[config.mk]
export PLATFORM = asap7
export DESIGN_NAME = stats_update_scheduler
export DESIGN_NICKNAME = d
export VERILOG_FILES = /design/src/rtl/stats_sched_pkg.sv /design/src/rtl/tick_divider.sv /design/src/rtl/stats_update_scheduler.sv
export SDC_FILE = /design/constraint.sdc
export NUM_CORES = 1
export LEC_CHECK = 0
export BUFFER_PORTS_ARGS = -buffer_cell BUFx4_ASAP7_75t_R
export CAP_MARGIN = 10
export CORE_MARGIN = 2
export CORE_UTILIZATION = 57
export CORNER = BC
export DETAILED_ROUTE_END_ITERATION = 6
export PLACE_DENSITY = 0.81
export SYNTH_ARGS = -nofsm -noshare
export SYNTH_HDL_FRONTEND = slang
export SYNTH_HIERARCHICAL = 1
export SYNTH_MINIMUM_KEEP_SIZE = 0
export SYNTH_SLANG_ARGS = --single-unit
[constraint.sdc]
# times in ps, capacitances in fF
create_clock -name clk -period 220 [get_ports clk]
set_clock_uncertainty 5 [all_clocks]
set_input_delay 11 -clock clk [delete_from_list [all_inputs] [get_ports clk]]
set_output_delay 11 -clock clk [all_outputs]
set_load 2 [all_outputs]
[src/rtl/stats_sched_pkg.sv]
// stats_sched_pkg
// Shared types and constants for the stat-bank update scheduler:
//   state_e       - scheduler FSM states
//   STAT_W        - width of one stat value and of the bank index
//   STAT_MAX      - saturation ceiling of a stat
//   NUM_STATS_DEF - default number of stats swept by decay
package stats_sched_pkg;

    localparam int STAT_W        = 3;
    localparam int STAT_MAX      = 7;
    localparam int NUM_STATS_DEF = 7;

    typedef enum logic [2:0] {
        IDLE   = 3'd0,
        RD_ACT = 3'd1,
        WR_ACT = 3'd2,
        RD_DEC = 3'd3,
        WR_DEC = 3'd4
    } state_e;

endpackage

[src/rtl/tick_divider.sv]
// tick_divider
// Free-running counter 0..TICK_DIV-1; emits a registered one-cycle tick
// each time the counter wraps.
// Ports:
//   clk   - system clock
//   Reset - asynchronous active-high reset
//   tick  - one-cycle decay tick pulse
module tick_divider #(
    parameter int TICK_DIV = 1000
) (
    input  logic clk,
    input  logic Reset,
    output logic tick
);

    localparam int CW = (TICK_DIV > 1) ? $clog2(TICK_DIV) : 1;

    logic [CW-1:0] cnt_q, cnt_d;
    logic          tick_q, tick_d;

    always_comb begin
        tick_d = (cnt_q == CW'(TICK_DIV - 1));
        cnt_d  = tick_d ? '0 : cnt_q + 1'b1;
    end

    always_ff @(posedge clk or posedge Reset) begin
        if (Reset) begin
            cnt_q  <= '0;
            tick_q <= 1'b0;
        end else begin
            cnt_q  <= cnt_d;
            tick_q <= tick_d;
        end
    end

    assign tick = tick_q;

endmodule

[src/rtl/stats_update_scheduler.sv]
// stats_update_scheduler
// Sole master of the stat register bank. Runs a periodic decay sweep that
// decrements every stat once per tick and interleaves user actions that
// increment one stat. Each bank access is a read cycle followed by a write
// cycle on the same index; strobes saturate at 0 and STAT_MAX.
// Optional feature macro: STATS_CRITICAL_EN (critical_mask tracking).
// Ports:
//   clk, Reset         - clock, asynchronous active-high reset
//   action_req/idx/ack - action handshake (req held until one-cycle ack)
//   reg_sel/up/down    - registered bank index and one-cycle strobes
//   stateValue         - combinational bank read of reg_sel
//   busy               - FSM not idle
//   tick_overrun       - sticky: tick arrived while one was pending
//   critical_mask      - bit i set when stat i reached 0 on its last decay
module stats_update_scheduler
    import stats_sched_pkg::*;
#(
    parameter int NUM_STATS = NUM_STATS_DEF,
    parameter int TICK_DIV  = 1000
) (
    input  logic                 clk,
    input  logic                 Reset,
    input  logic                 action_req,
    input  logic [STAT_W-1:0]    action_idx,
    output logic                 action_ack,
    output logic [STAT_W-1:0]    reg_sel,
    output logic                 reg_up,
    output logic                 reg_down,
    input  logic [STAT_W-1:0]    stateValue,
    output logic                 busy,
    output logic                 tick_overrun,
    output logic [NUM_STATS-1:0] critical_mask
);

    localparam logic [STAT_W-1:0] NUM_L  = STAT_W'(NUM_STATS);
    localparam logic [STAT_W-1:0] LAST_L = STAT_W'(NUM_STATS - 1);
    localparam logic [STAT_W-1:0] MAX_L  = STAT_W'(STAT_MAX);

    logic tick;

    tick_divider #(.TICK_DIV(TICK_DIV)) u_tick (
        .clk   (clk),
        .Reset (Reset),
        .tick  (tick)
    );

    state_e            state_q, state_d;
    logic [STAT_W-1:0] idx_q, idx_d, sel_q, sel_d;
    logic              susp_q, susp_d, pend_q, pend_d, ovr_q, ovr_d;
    logic              up_q, up_d, down_q, down_d, ack_q, ack_d, busy_q, busy_d;
    logic              consume;
`ifdef STATS_CRITICAL_EN
    logic [STAT_W-1:0]    samp_q, samp_d;
    logic [NUM_STATS-1:0] mask_q, mask_d;
`endif

    always_comb begin
        state_d = state_q;
        idx_d   = idx_q;
        sel_d   = sel_q;
        susp_d  = susp_q;
        up_d    = 1'b0;
        down_d  = 1'b0;
        ack_d   = 1'b0;
        consume = 1'b0;
`ifdef STATS_CRITICAL_EN
        samp_d  = samp_q;
        mask_d  = mask_q;
`endif
        case (state_q)
            IDLE: begin
                if (action_req) begin
                    state_d = RD_ACT;
                    sel_d   = action_idx;
                end else if (pend_q) begin
                    state_d = RD_DEC;
                    idx_d   = '0;
                    sel_d   = '0;
                    consume = 1'b1;
                end
            end
            // Strobe decisions are made from the read-phase value and
            // registered, so they appear exactly in the write cycle.
            RD_ACT: begin
                state_d = WR_ACT;
                ack_d   = 1'b1;
                up_d    = (action_idx < NUM_L) && (stateValue < MAX_L);
            end
            WR_ACT: begin
                if (susp_q) begin
                    state_d = RD_DEC;
                    sel_d   = idx_q;
                    susp_d  = 1'b0;
                end else begin
                    state_d = IDLE;
                end
            end
            RD_DEC: begin
                state_d = WR_DEC;
                down_d  = (stateValue != '0);
`ifdef STATS_CRITICAL_EN
                samp_d  = stateValue;
`endif
            end
            WR_DEC: begin
`ifdef STATS_CRITICAL_EN
                for (int i = 0; i < NUM_STATS; i++)
                    if (idx_q == STAT_W'(i)) mask_d[i] = (samp_q <= STAT_W'(1));
`endif
                if (idx_q == LAST_L) begin
                    state_d = IDLE;
                end else begin
                    idx_d = idx_q + 1'b1;
                    // Actions may only cut in at a stat boundary.
                    if (action_req) begin
                        susp_d  = 1'b1;
                        state_d = RD_ACT;
                        sel_d   = action_idx;
                    end else begin
                        state_d = RD_DEC;
                        sel_d   = idx_q + 1'b1;
                    end
                end
            end
            default: state_d = IDLE;
        endcase

        busy_d = (state_d != IDLE);
        // A tick landing on the cycle the pending one is consumed is a
        // fresh request, not an overrun.
        pend_d = (pend_q & ~consume) | tick;
        ovr_d  = ovr_q | (tick & pend_q & ~consume);
    end

    always_ff @(posedge clk or posedge Reset) begin
        if (Reset) begin
            state_q <= IDLE;
            idx_q   <= '0;
            sel_q   <= '0;
            susp_q  <= 1'b0;
            pend_q  <= 1'b0;
            ovr_q   <= 1'b0;
            up_q    <= 1'b0;
            down_q  <= 1'b0;
            ack_q   <= 1'b0;
            busy_q  <= 1'b0;
        end else begin
            state_q <= state_d;
            idx_q   <= idx_d;
            sel_q   <= sel_d;
            susp_q  <= susp_d;
            pend_q  <= pend_d;
            ovr_q   <= ovr_d;
            up_q    <= up_d;
            down_q  <= down_d;
            ack_q   <= ack_d;
            busy_q  <= busy_d;
        end
    end

`ifdef STATS_CRITICAL_EN
    always_ff @(posedge clk or posedge Reset) begin
        if (Reset) begin
            samp_q <= '0;
            mask_q <= '0;
        end else begin
            samp_q <= samp_d;
            mask_q <= mask_d;
        end
    end
    assign critical_mask = mask_q;
`else
    assign critical_mask = '0;
`endif

    assign reg_sel      = sel_q;
    assign reg_up       = up_q;
    assign reg_down     = down_q;
    assign action_ack   = ack_q;
    assign busy         = busy_q;
    assign tick_overrun = ovr_q;

endmodule

== After elaboration in Yosys (flattened, before gate mapping) ==
Cells that the tools add are included.
Operators by class
  $add $sub $neg: 2
  mux-type cells: 25
  shifts and indexed selects: 0
  bitwise operators: 6
  multiply operators: 0
  $lt $le $gt $ge: 2
  reduce and logical (&&, ||, !) cells: 10
  div/mod/pow operators: 0
  equality and inequality tests: 12
Operator list (count)
  2-to-1 mux 3 bit: 9
  case mux 3 bit (5 select lines): 1
  adder 10 x 1 -> 10 bit (second input constant): 1
  == test 10 bit (second input constant): 1
  2-to-1 mux 10 bit: 1
  != test 2 bit (second input constant): 5
  case mux 3 bit (3 select lines): 1
  nonzero test 3 bit: 3
  2-to-1 mux 1 bit: 8
  AND reduction 4 bit: 2
  == test 3 x 2 -> 1 bit (second input constant): 2
  == test 3 bit (second input constant): 2
  < comparator 3 bit (second input constant): 2
  2-to-1 mux 2 bit: 3
  case mux 3 bit (2 select lines): 1
  nonzero test 2 bit: 2
  adder 3 x 1 -> 3 bit (second input constant): 1
  AND 1 bit: 3
  == test 3 x 1 -> 1 bit (second input constant): 1
  zero test 3 bit: 1
  != test 3 bit (second input constant): 1
  AND reduction 3 bit: 1
  OR 1 bit: 2
  case mux 1 bit (2 select lines): 1
  2 further kinds: 2
Word-level totals
  output and inout port bits: 15
  memory bits (writable): 0
  bits in latches: 0
  flip-flop bits (word level): 27
  memories kept: 0
  bits in read-only memories: 0

== Depth between registers and ports, before layout ==
Gate-level depths: netlist of the first run.
  depth in word-level cells: 6
  gate-level depth with buffers: 6
  gate-level depth less buffers: 5

== Modules after synthesis ==
The synthesis of the first run kept the hierarchy.
Modules (own cells, without submodules)
  stats_update_scheduler: cells each 107, area an instance 14.682 um^2, sequential area each 6.065 um^2, instances 1
  tick_divider: cells each 46, area an instance 7.625 um^2, sequential area each 4.170 um^2, instances 1

== Least setup slack after synthesis of the first run ==
No wires, ideal clock.
  path type: reg2reg
  start: register idx_q[1]
  end: register sel_q[0], in the netlist reg_sel[0]
  slack: 33.6 ps
  buffers on the path: 0
  library setup time: 14.8 ps
  stages on the path, launching flop included: 5
  clock period less this slack: 186.4 ps
  arrival time: 166.7 ps
  path through: DFFASRHQNx1 > NOR2x2 > AOI211x1 > AOI21x1 > OA31x2
Between the ends
  cells in the longest elaborated chain, start to end: 3
Ends and longest elaborated chain
  start: declaration: RTL line stats_update_scheduler.sv:48  | logic [STAT_W-1:0] idx_q, idx_d, sel_q, sel_d;
  start signal: assignment: RTL line stats_update_scheduler.sv:149  | idx_q <= idx_d;
  == test 3 bit: RTL line stats_update_scheduler.sv:110  | if (idx_q == LAST_L) begin
  != test 2 bit (no line)
  AND reduction 4 bit (no line)
  end signal: assignment: RTL line stats_update_scheduler.sv:150  | sel_q <= sel_d;
  end: declaration: RTL line stats_update_scheduler.sv:48
No other way between the ends.
A chain may end at the register's enable or synchronous reset.

== Worst setup path in the final report of the first run ==
  start: register state_q[2]
  end: register sel_q[2], in the netlist reg_sel[2]
Between the ends
  cells in the longest elaborated chain, start to end: 3
  elaborated cells on any way between the ends: 9
Ends and longest elaborated chain
  start: declaration: RTL line stats_update_scheduler.sv:47  | state_e state_q, state_d;
  start signal: assignment: RTL line stats_update_scheduler.sv:148  | state_q <= state_d;
  == test 3 x 2 -> 1 bit, or another cell as far along: RTL line stats_update_scheduler.sv:70  | case (state_q)
  != test 2 bit (no line), or another cell as far along
  AND reduction 4 bit (no line)
Several ways; a longest one is shown, not always the timed one.

==> flow_summary.toml, run 1 <==
[status]
status = "complete, no violations"

[layout]
finish.utilization_pct = 72.6
fill_cells = 195
areaGrowthSynthToFinish_pct = 19.0
drive_above_1_share_pct = 32.8
layout.cells.non_filler = 245
layout.nets = 211
diodes = 0

[timing]
fin_crit_sh_pct = 84.8
timing_hold_violations_final = 0
worst_slew_pin_slew_ps = 99.2
slew_viol_final = 0
finalCriticalPeriod_ps = 187
max_freq_mhz = 5360
finalSetupTns_ps = 0
worst_slack_ps = 33.4
setup_violations = 0
slew_headroom_pct = 69.0
rsz0062_at_grt = "no"

[worst_setup_path]
cp.required_ps = 241
cp.arrival_ps = 207
cpMostUsedCell = "AOI21x1"
crit_family = "flip-flops"
slowest_delay_ps = 72
critPathMaxFanout = 11
cp.depth = 4
startpoint = "state_q[2]"
reg2reg_from = "state_q[2]"
reg2reg_depth = 4
crit_type = "flip-flop to flip-flop"
startpoint_type = "flip-flop"
worst_setup_path_end_kind = "flip-flop"
critPathSlowestCell = "DFFASRHQNx1"
crit_buf_inv = 0
path_cells = "NAND2x1 > AOI21x1 > AOI21x1 > OA31x2"

[synth]
synth_top_area_share_pct = 45.9
yosysSeqAreaShare_pct = 45.9
avgSynthCellArea_um2 = 0.146
ys_ff_latch = 27
yosys.area.top_type = "DFFASRHQNx1"
synthTopCellsByArea = "DFFASRHQNx1 (46%), AND3x1 (4.7%), INVx1 (4.7%)"
synthesis.area_um2 = 22.3
syn-instance-count = 153
yosys_warnings = 33
yosysUniqueCellTypes = 36

[cts]
clk_latency_ps = 38
clock_sinks = 27
cts_root_buffer = "BUFx2"
ctsResizeCount = 0
cts.htree.levels = 1
cts_buffers = 3
clkSlewWorstSetupHoldPaths_ps = 35
cts_tree = "done"
cts_buffer_depth = 2

[floorplanning]
core_um2 = 36.6
rows = 22
die_w_um = 10.3
die_y_um = 10.3
ioPinCount = 24
start_util_pct = 61.0
design.die.area_um2 = 105

[worst_hold_path]
hold_class = "primary input to flip-flop"
hold_depth = 3
hold_start = "stateValue[2]"

[drt]
drt.antenna.violating_nets = 0
route.final.wire_length_um = 389
drc_errors = 0
drt_pass1_iterations = 2
wire_per_inst_um = 1.59
drt_iter0_markers = 15
routed_via_density = 6.07
num_vias = 1488

[global_route]
grt_max_degree = 17
gr-usage-all-layers_pct = 4.69
grt_pass1_vias = 1363
grt_pass1_wl_um = 641
overflow = 0

[place]
dp_cells = 234
io_buffers = 16
gp_congestion = 0.524
pre_cts_slack_ps = 38.2
hpwl_um = 309

[pwr]
power_w = 0.000637
power_leakage_nw = 12.3
pwr_density_cell_mw_per_mm2 = 24000
ir_worst_vdd_mv = 5.78

[job]
drv_cap = 0
==> layer usage <==
metal  vias up  routed length, µm  track usage (%)
M7           -                  0                0
M6           0                  0                0
M5           0                  4            0.894
M4           8                 39             1.26
M3          87                186             9.49
M2         820                159             11.0
M1         573                  -                -
==> cell usage in the layout, fill, tap and decap left out, drive strengths merged, types with 5 or more instances in the layout <==
cell and count:
TIEHI 27, AND3 12, INV 27, OR3 9
AND2 6, DFFASRHQN 27, AO21 8, BUF 28
OA21 5, TIELO 7
==> final cells by class <==
cell class                 count  area, µm²  area share (%)
inverter                      26       1.18            4.45
tie                           34       1.49            5.60
clock buffer                   3      0.219           0.824
multi-input combinational     85       9.72            36.6
tap                           44       1.28            4.84
sequential                    27       10.2            38.6
clock inverter                 1     0.0875           0.330
timing repair buffer          25       2.32            8.74
==> power by group <==
part | leakage (nW) | switching [W] | internal, W | total [W]
Clock | 0.196 | 0.0000577 | 0.0000221 | 0.0000798
Sequential | 2.95 | 0.0000453 | 0.000201 | 0.000247
Combinational | 9.13 | 0.000144 | 0.000167 | 0.000311
Total | 12.3 | 0.000248 | 0.000390 | 0.000637
==> path summary, 6_finish.rpt <==
check | endpoint | slack, ps
setup / recovery | reg_sel[2] | 33
hold / removal | reg_down | 1
setup reg to reg | reg_sel[2] | 33
hold reg to reg | u_tick/cnt_q[0] | 40
max in group asynchronous | reg_sel[2] | 186
min in group asynchronous | pend_q | 2
==> stage by stage <==
stage	instance area [µm²]	hold slack, ps
2_1_floorplan	23.7	5.58
3_3_place_gp	25.7	27.0
3_5_place_dp	25.7	27.7
4_1_cts	26.5	0.831
5_1_grt	26.5	0.534
6_report	26.5	1.27
==> cells in the mapped netlist (all sizes together) <==
cell and count:
NOR3 1, AOI211 1, OA21 5, AO211 4, INV 26, AND4 4, XOR2 2, NAND2 4
AND2 6, OA211 4, TIEHI 2, AND3 12, BUF 12, AO33 1, OR5 2, DFFASRHQN 27
XNOR2 2, OR2 2, OR4 4, OAI21 4, AOI21 2, TIELO 1, AO21 8, OR3 9
OA31 3, AND5 1, NOR2 4
==> timing repair <==
action                     in CTS  in global routing
setup buffers                   0                  0
setup endpoints to repair       0                  0
hold endpoints to repair       31                  1
hold buffers                    6                  1
==> worst reg2reg max path: stages (launching register included) <==
cell,delay (ps)
DFFASRHQNx1,72
NAND2x1,25
AOI21x1,18
AOI21x1,24
OA31x2,30
==> cell families (layout without fill, tap and decap cells) <==
logic type	count (synthesis)	count (layout)	synth area share, %
AO/OA/AOI/OAI	32	32	19.2
XOR/XNOR	4	4	2.88
other	3	34	0.588
AND/OR/NAND/NOR	49	49	21.5
buffers and inverters	38	55	9.93
flip-flops	27	27	45.9
==> flip-flops by register name (all words and copies together), names as in the netlist <==
signal / count
action_ack: 1
busy: 1
idx_q: 3
pend_q: 1
reg_down: 1
reg_sel: 3
reg_up: 1
state_q: 3
susp_q: 1
tick_overrun: 1
u_tick/cnt_q: 10
u_tick/tick: 1
(Power assumes the default switching activity.)
==> run 2, diff against run 1 <==
--- a/config.mk
+++ b/config.mk
@@ -8,10 +8,10 @@
 export BUFFER_PORTS_ARGS = -buffer_cell BUFx4_ASAP7_75t_R
 export CAP_MARGIN = 10
 export CORE_MARGIN = 2
-export CORE_UTILIZATION = 57
+export CORE_UTILIZATION = 52
 export CORNER = BC
 export DETAILED_ROUTE_END_ITERATION = 6
-export PLACE_DENSITY = 0.81
+export PLACE_DENSITY = 0.78
 export SYNTH_ARGS = -nofsm -noshare
 export SYNTH_HDL_FRONTEND = slang
 export SYNTH_HIERARCHICAL = 1
==> constraint.sdc (replaced) <==
# times in ps, capacitances in fF
create_clock -name clk -period 150 [get_ports clk]
set_clock_uncertainty 5 [all_clocks]
set_input_delay 7.5 -clock clk [delete_from_list [all_inputs] [get_ports clk]]
set_output_delay 7.5 -clock clk [all_outputs]
set_load 2 [all_outputs]
==> flow_summary.toml, run 2 (synthesized netlist as in run 1, its figures left out) <==
[timing]
timing_hold_violations_final = 0
finalCriticalPeriod_ps = 174
slew_viol_final = 0
finalSetupTns_ps = -226
worst_slack_ps = -24.2
fin_crit_sh_pct = 116
rsz0062_at_grt = "yes"
worst_slew_pin_slew_ps = 95.8
slew_headroom_pct = 70.0
max_freq_mhz = 5740
setup_violations = 20

[cts]
clkSlewWorstSetupHoldPaths_ps = 37
clock_sinks = 27
cts_root_buffer = "BUFx2"
cts.htree.levels = 1
clk_latency_ps = 40
cts_buffer_depth = 2
cts_tree = "done"
cts_buffers = 3

[global_route]
grt_pass1_wl_um = 699
overflow = 0
grt_pass1_vias = 1508
grt_max_degree = 18
gr-usage-all-layers_pct = 4.71

[worst_setup_path]
slowest_delay_ps = 57
worst_setup_path_end_kind = "flip-flop"
crit_family = "flip-flops"
critPathSlowestCell = "DFFASRHQNx1"
path_cells = "BUFx6f > NAND2x2 > AOI211x1 > BUFx3 > AO211x2 > OA31x2"
cp.required_ps = 172
crit_type = "flip-flop to flip-flop"
cp.arrival_ps = 196
critPathMaxFanout = 5
crit_buf_inv = 2
startpoint_type = "flip-flop"

[layout]
top_register = "u_tick/cnt_q"
drive_above_1_share_pct = 45.8
areaGrowthSynthToFinish_pct = 36.0
register_area_um2 = 10.2
layout_commonest_cell = "BUFx3"
layout.nets = 250
multiInputGateArea_um2 = 9.93
fill_cells = 195
largest_reg_flops = 10
diodes = 0
layout_common_cells = "BUFx3 (36), DFFASRHQNx1 (27), TIEHIx1 (27)"

[drt]
num_vias = 1697
drt_pass1_iterations = 4
routed_via_density = 5.93
wl_m2_um = 172
wire_per_inst_um = 1.53
dr_wl_m4_um = 42
route.final.wire_length_um = 438
wl_m3_um = 212
drt.antenna.violating_nets = 0
drt_iter0_markers = 55
drc_errors = 0

[floorplanning]
start_util_pct = 55.4
ioPinCount = 24
rows = 23
die_w_um = 10.5
die_y_um = 10.5
design.die.area_um2 = 111
core_um2 = 40.2

[status]
status = "finished, violations left"
violations = "setup timing"

[place]
io_buffers = 16
gp_congestion = 0.529
pre_cts_slack_ps = -16.8
hpwl_um = 342

[worst_hold_path]
hold_class = "primary input to flip-flop"

[pwr]
pwr_density_cell_mw_per_mm2 = 36300
ir_worst_vdd_mv = 15.7
power_leakage_nw = 16.9

[job]
drv_cap = 0
-- run 2: changes by cell type in the layout (fill, tap and decap cells not counted), sizes merged --
cell / previous run / this run
BUF: 28 / 67
-- run 2: cell type report --
class | count | area share (%)
clock inverter | 1 | 0.337
inverter | 26 | 3.99
tap | 46 | 4.42
timing repair buffer | 64 | 19.1
tie | 34 | 4.90
sequential | 27 | 33.8
multi-input combinational | 85 | 32.7
clock buffer | 3 | 0.721
-- run 2: worst reg2reg max path: stages, from the launching register on --
cell	delay, ps
DFFASRHQNx1	57
BUFx6f	18
NAND2x2	7
AOI211x1	16
BUFx3	21
AO211x2	17
OA31x2	21
-- run 2: power by group --
| part | total [W] | internal [W] | switching, W |
|---|---|---|---|
| sequential | 0.000344 | 0.000295 | 0.0000490 |
| combinational | 0.000631 | 0.000361 | 0.000271 |
| clock | 0.000125 | 0.0000341 | 0.0000906 |
| total | 0.00110 | 0.000690 | 0.000410 |
-- run 2: repair_timing --
| action | 4_1_cts | 5_1_grt |
|---|---|---|
| endpoints found under the setup margin | 19 | 20 |
| hold endpoints to repair | 33 | 11 |
| hold buffers | 9 | 1 |
| setup buffers | 6 | 4 |
| gates resized for setup | 4 | 2 |
| pin swaps | 9 | 11 |
-- run 2: worst paths after layout --
| kind | slack, ps | from | to | depth (start not counted) |
|---|---|---|---|---|
| max | -24 | state_q[1] | reg_sel[1] | 6 |
| min | 3 | action_idx[0] | reg_sel[0] | 4 |
| max reg2reg | -24 | state_q[1] | reg_sel[1] | 6 |
| min reg2reg | 41 | u_tick/tick | pend_q | 2 |
| max in group asynchronous | 96 | Reset | susp_q | 5 |
| min in group asynchronous | 12 | Reset | u_tick/cnt_q[1] | 5 |
-- run 2: stage by stage --
| step | instance area, µm² | instances | hold WS [ps] | utilization [%] | power, W |
|---|---|---|---|---|---|
| after floorplan | 23.7 | 184 | 2.08 | - | 0.000747 |
| after global placement | 28.3 | 264 | 23.4 | 70.4 | 0.000915 |
| after detailed placement | 28.3 | 264 | 24.2 | 70.4 | 0.000927 |
| after CTS | 30.0 | 282 | 0.384 | 74.5 | 0.00109 |
| after global routing | 30.3 | 286 | 1.55 | 75.4 | 0.00114 |
| final | 30.3 | 286 | 3.20 | 75.4 | 0.00110 |
-- run 2: per-layer routing --
| metal | GRT usage [%] | share of wire (%) |
|---|---|---|
| M4 | 1.78 | 9.6 |
| M6 | 0 | 0 |
| M3 | 8.81 | 48 |
| M2 | 10.9 | 39 |
| M5 | 1.53 | 2.3 |
| M7 | 0 | 0 |
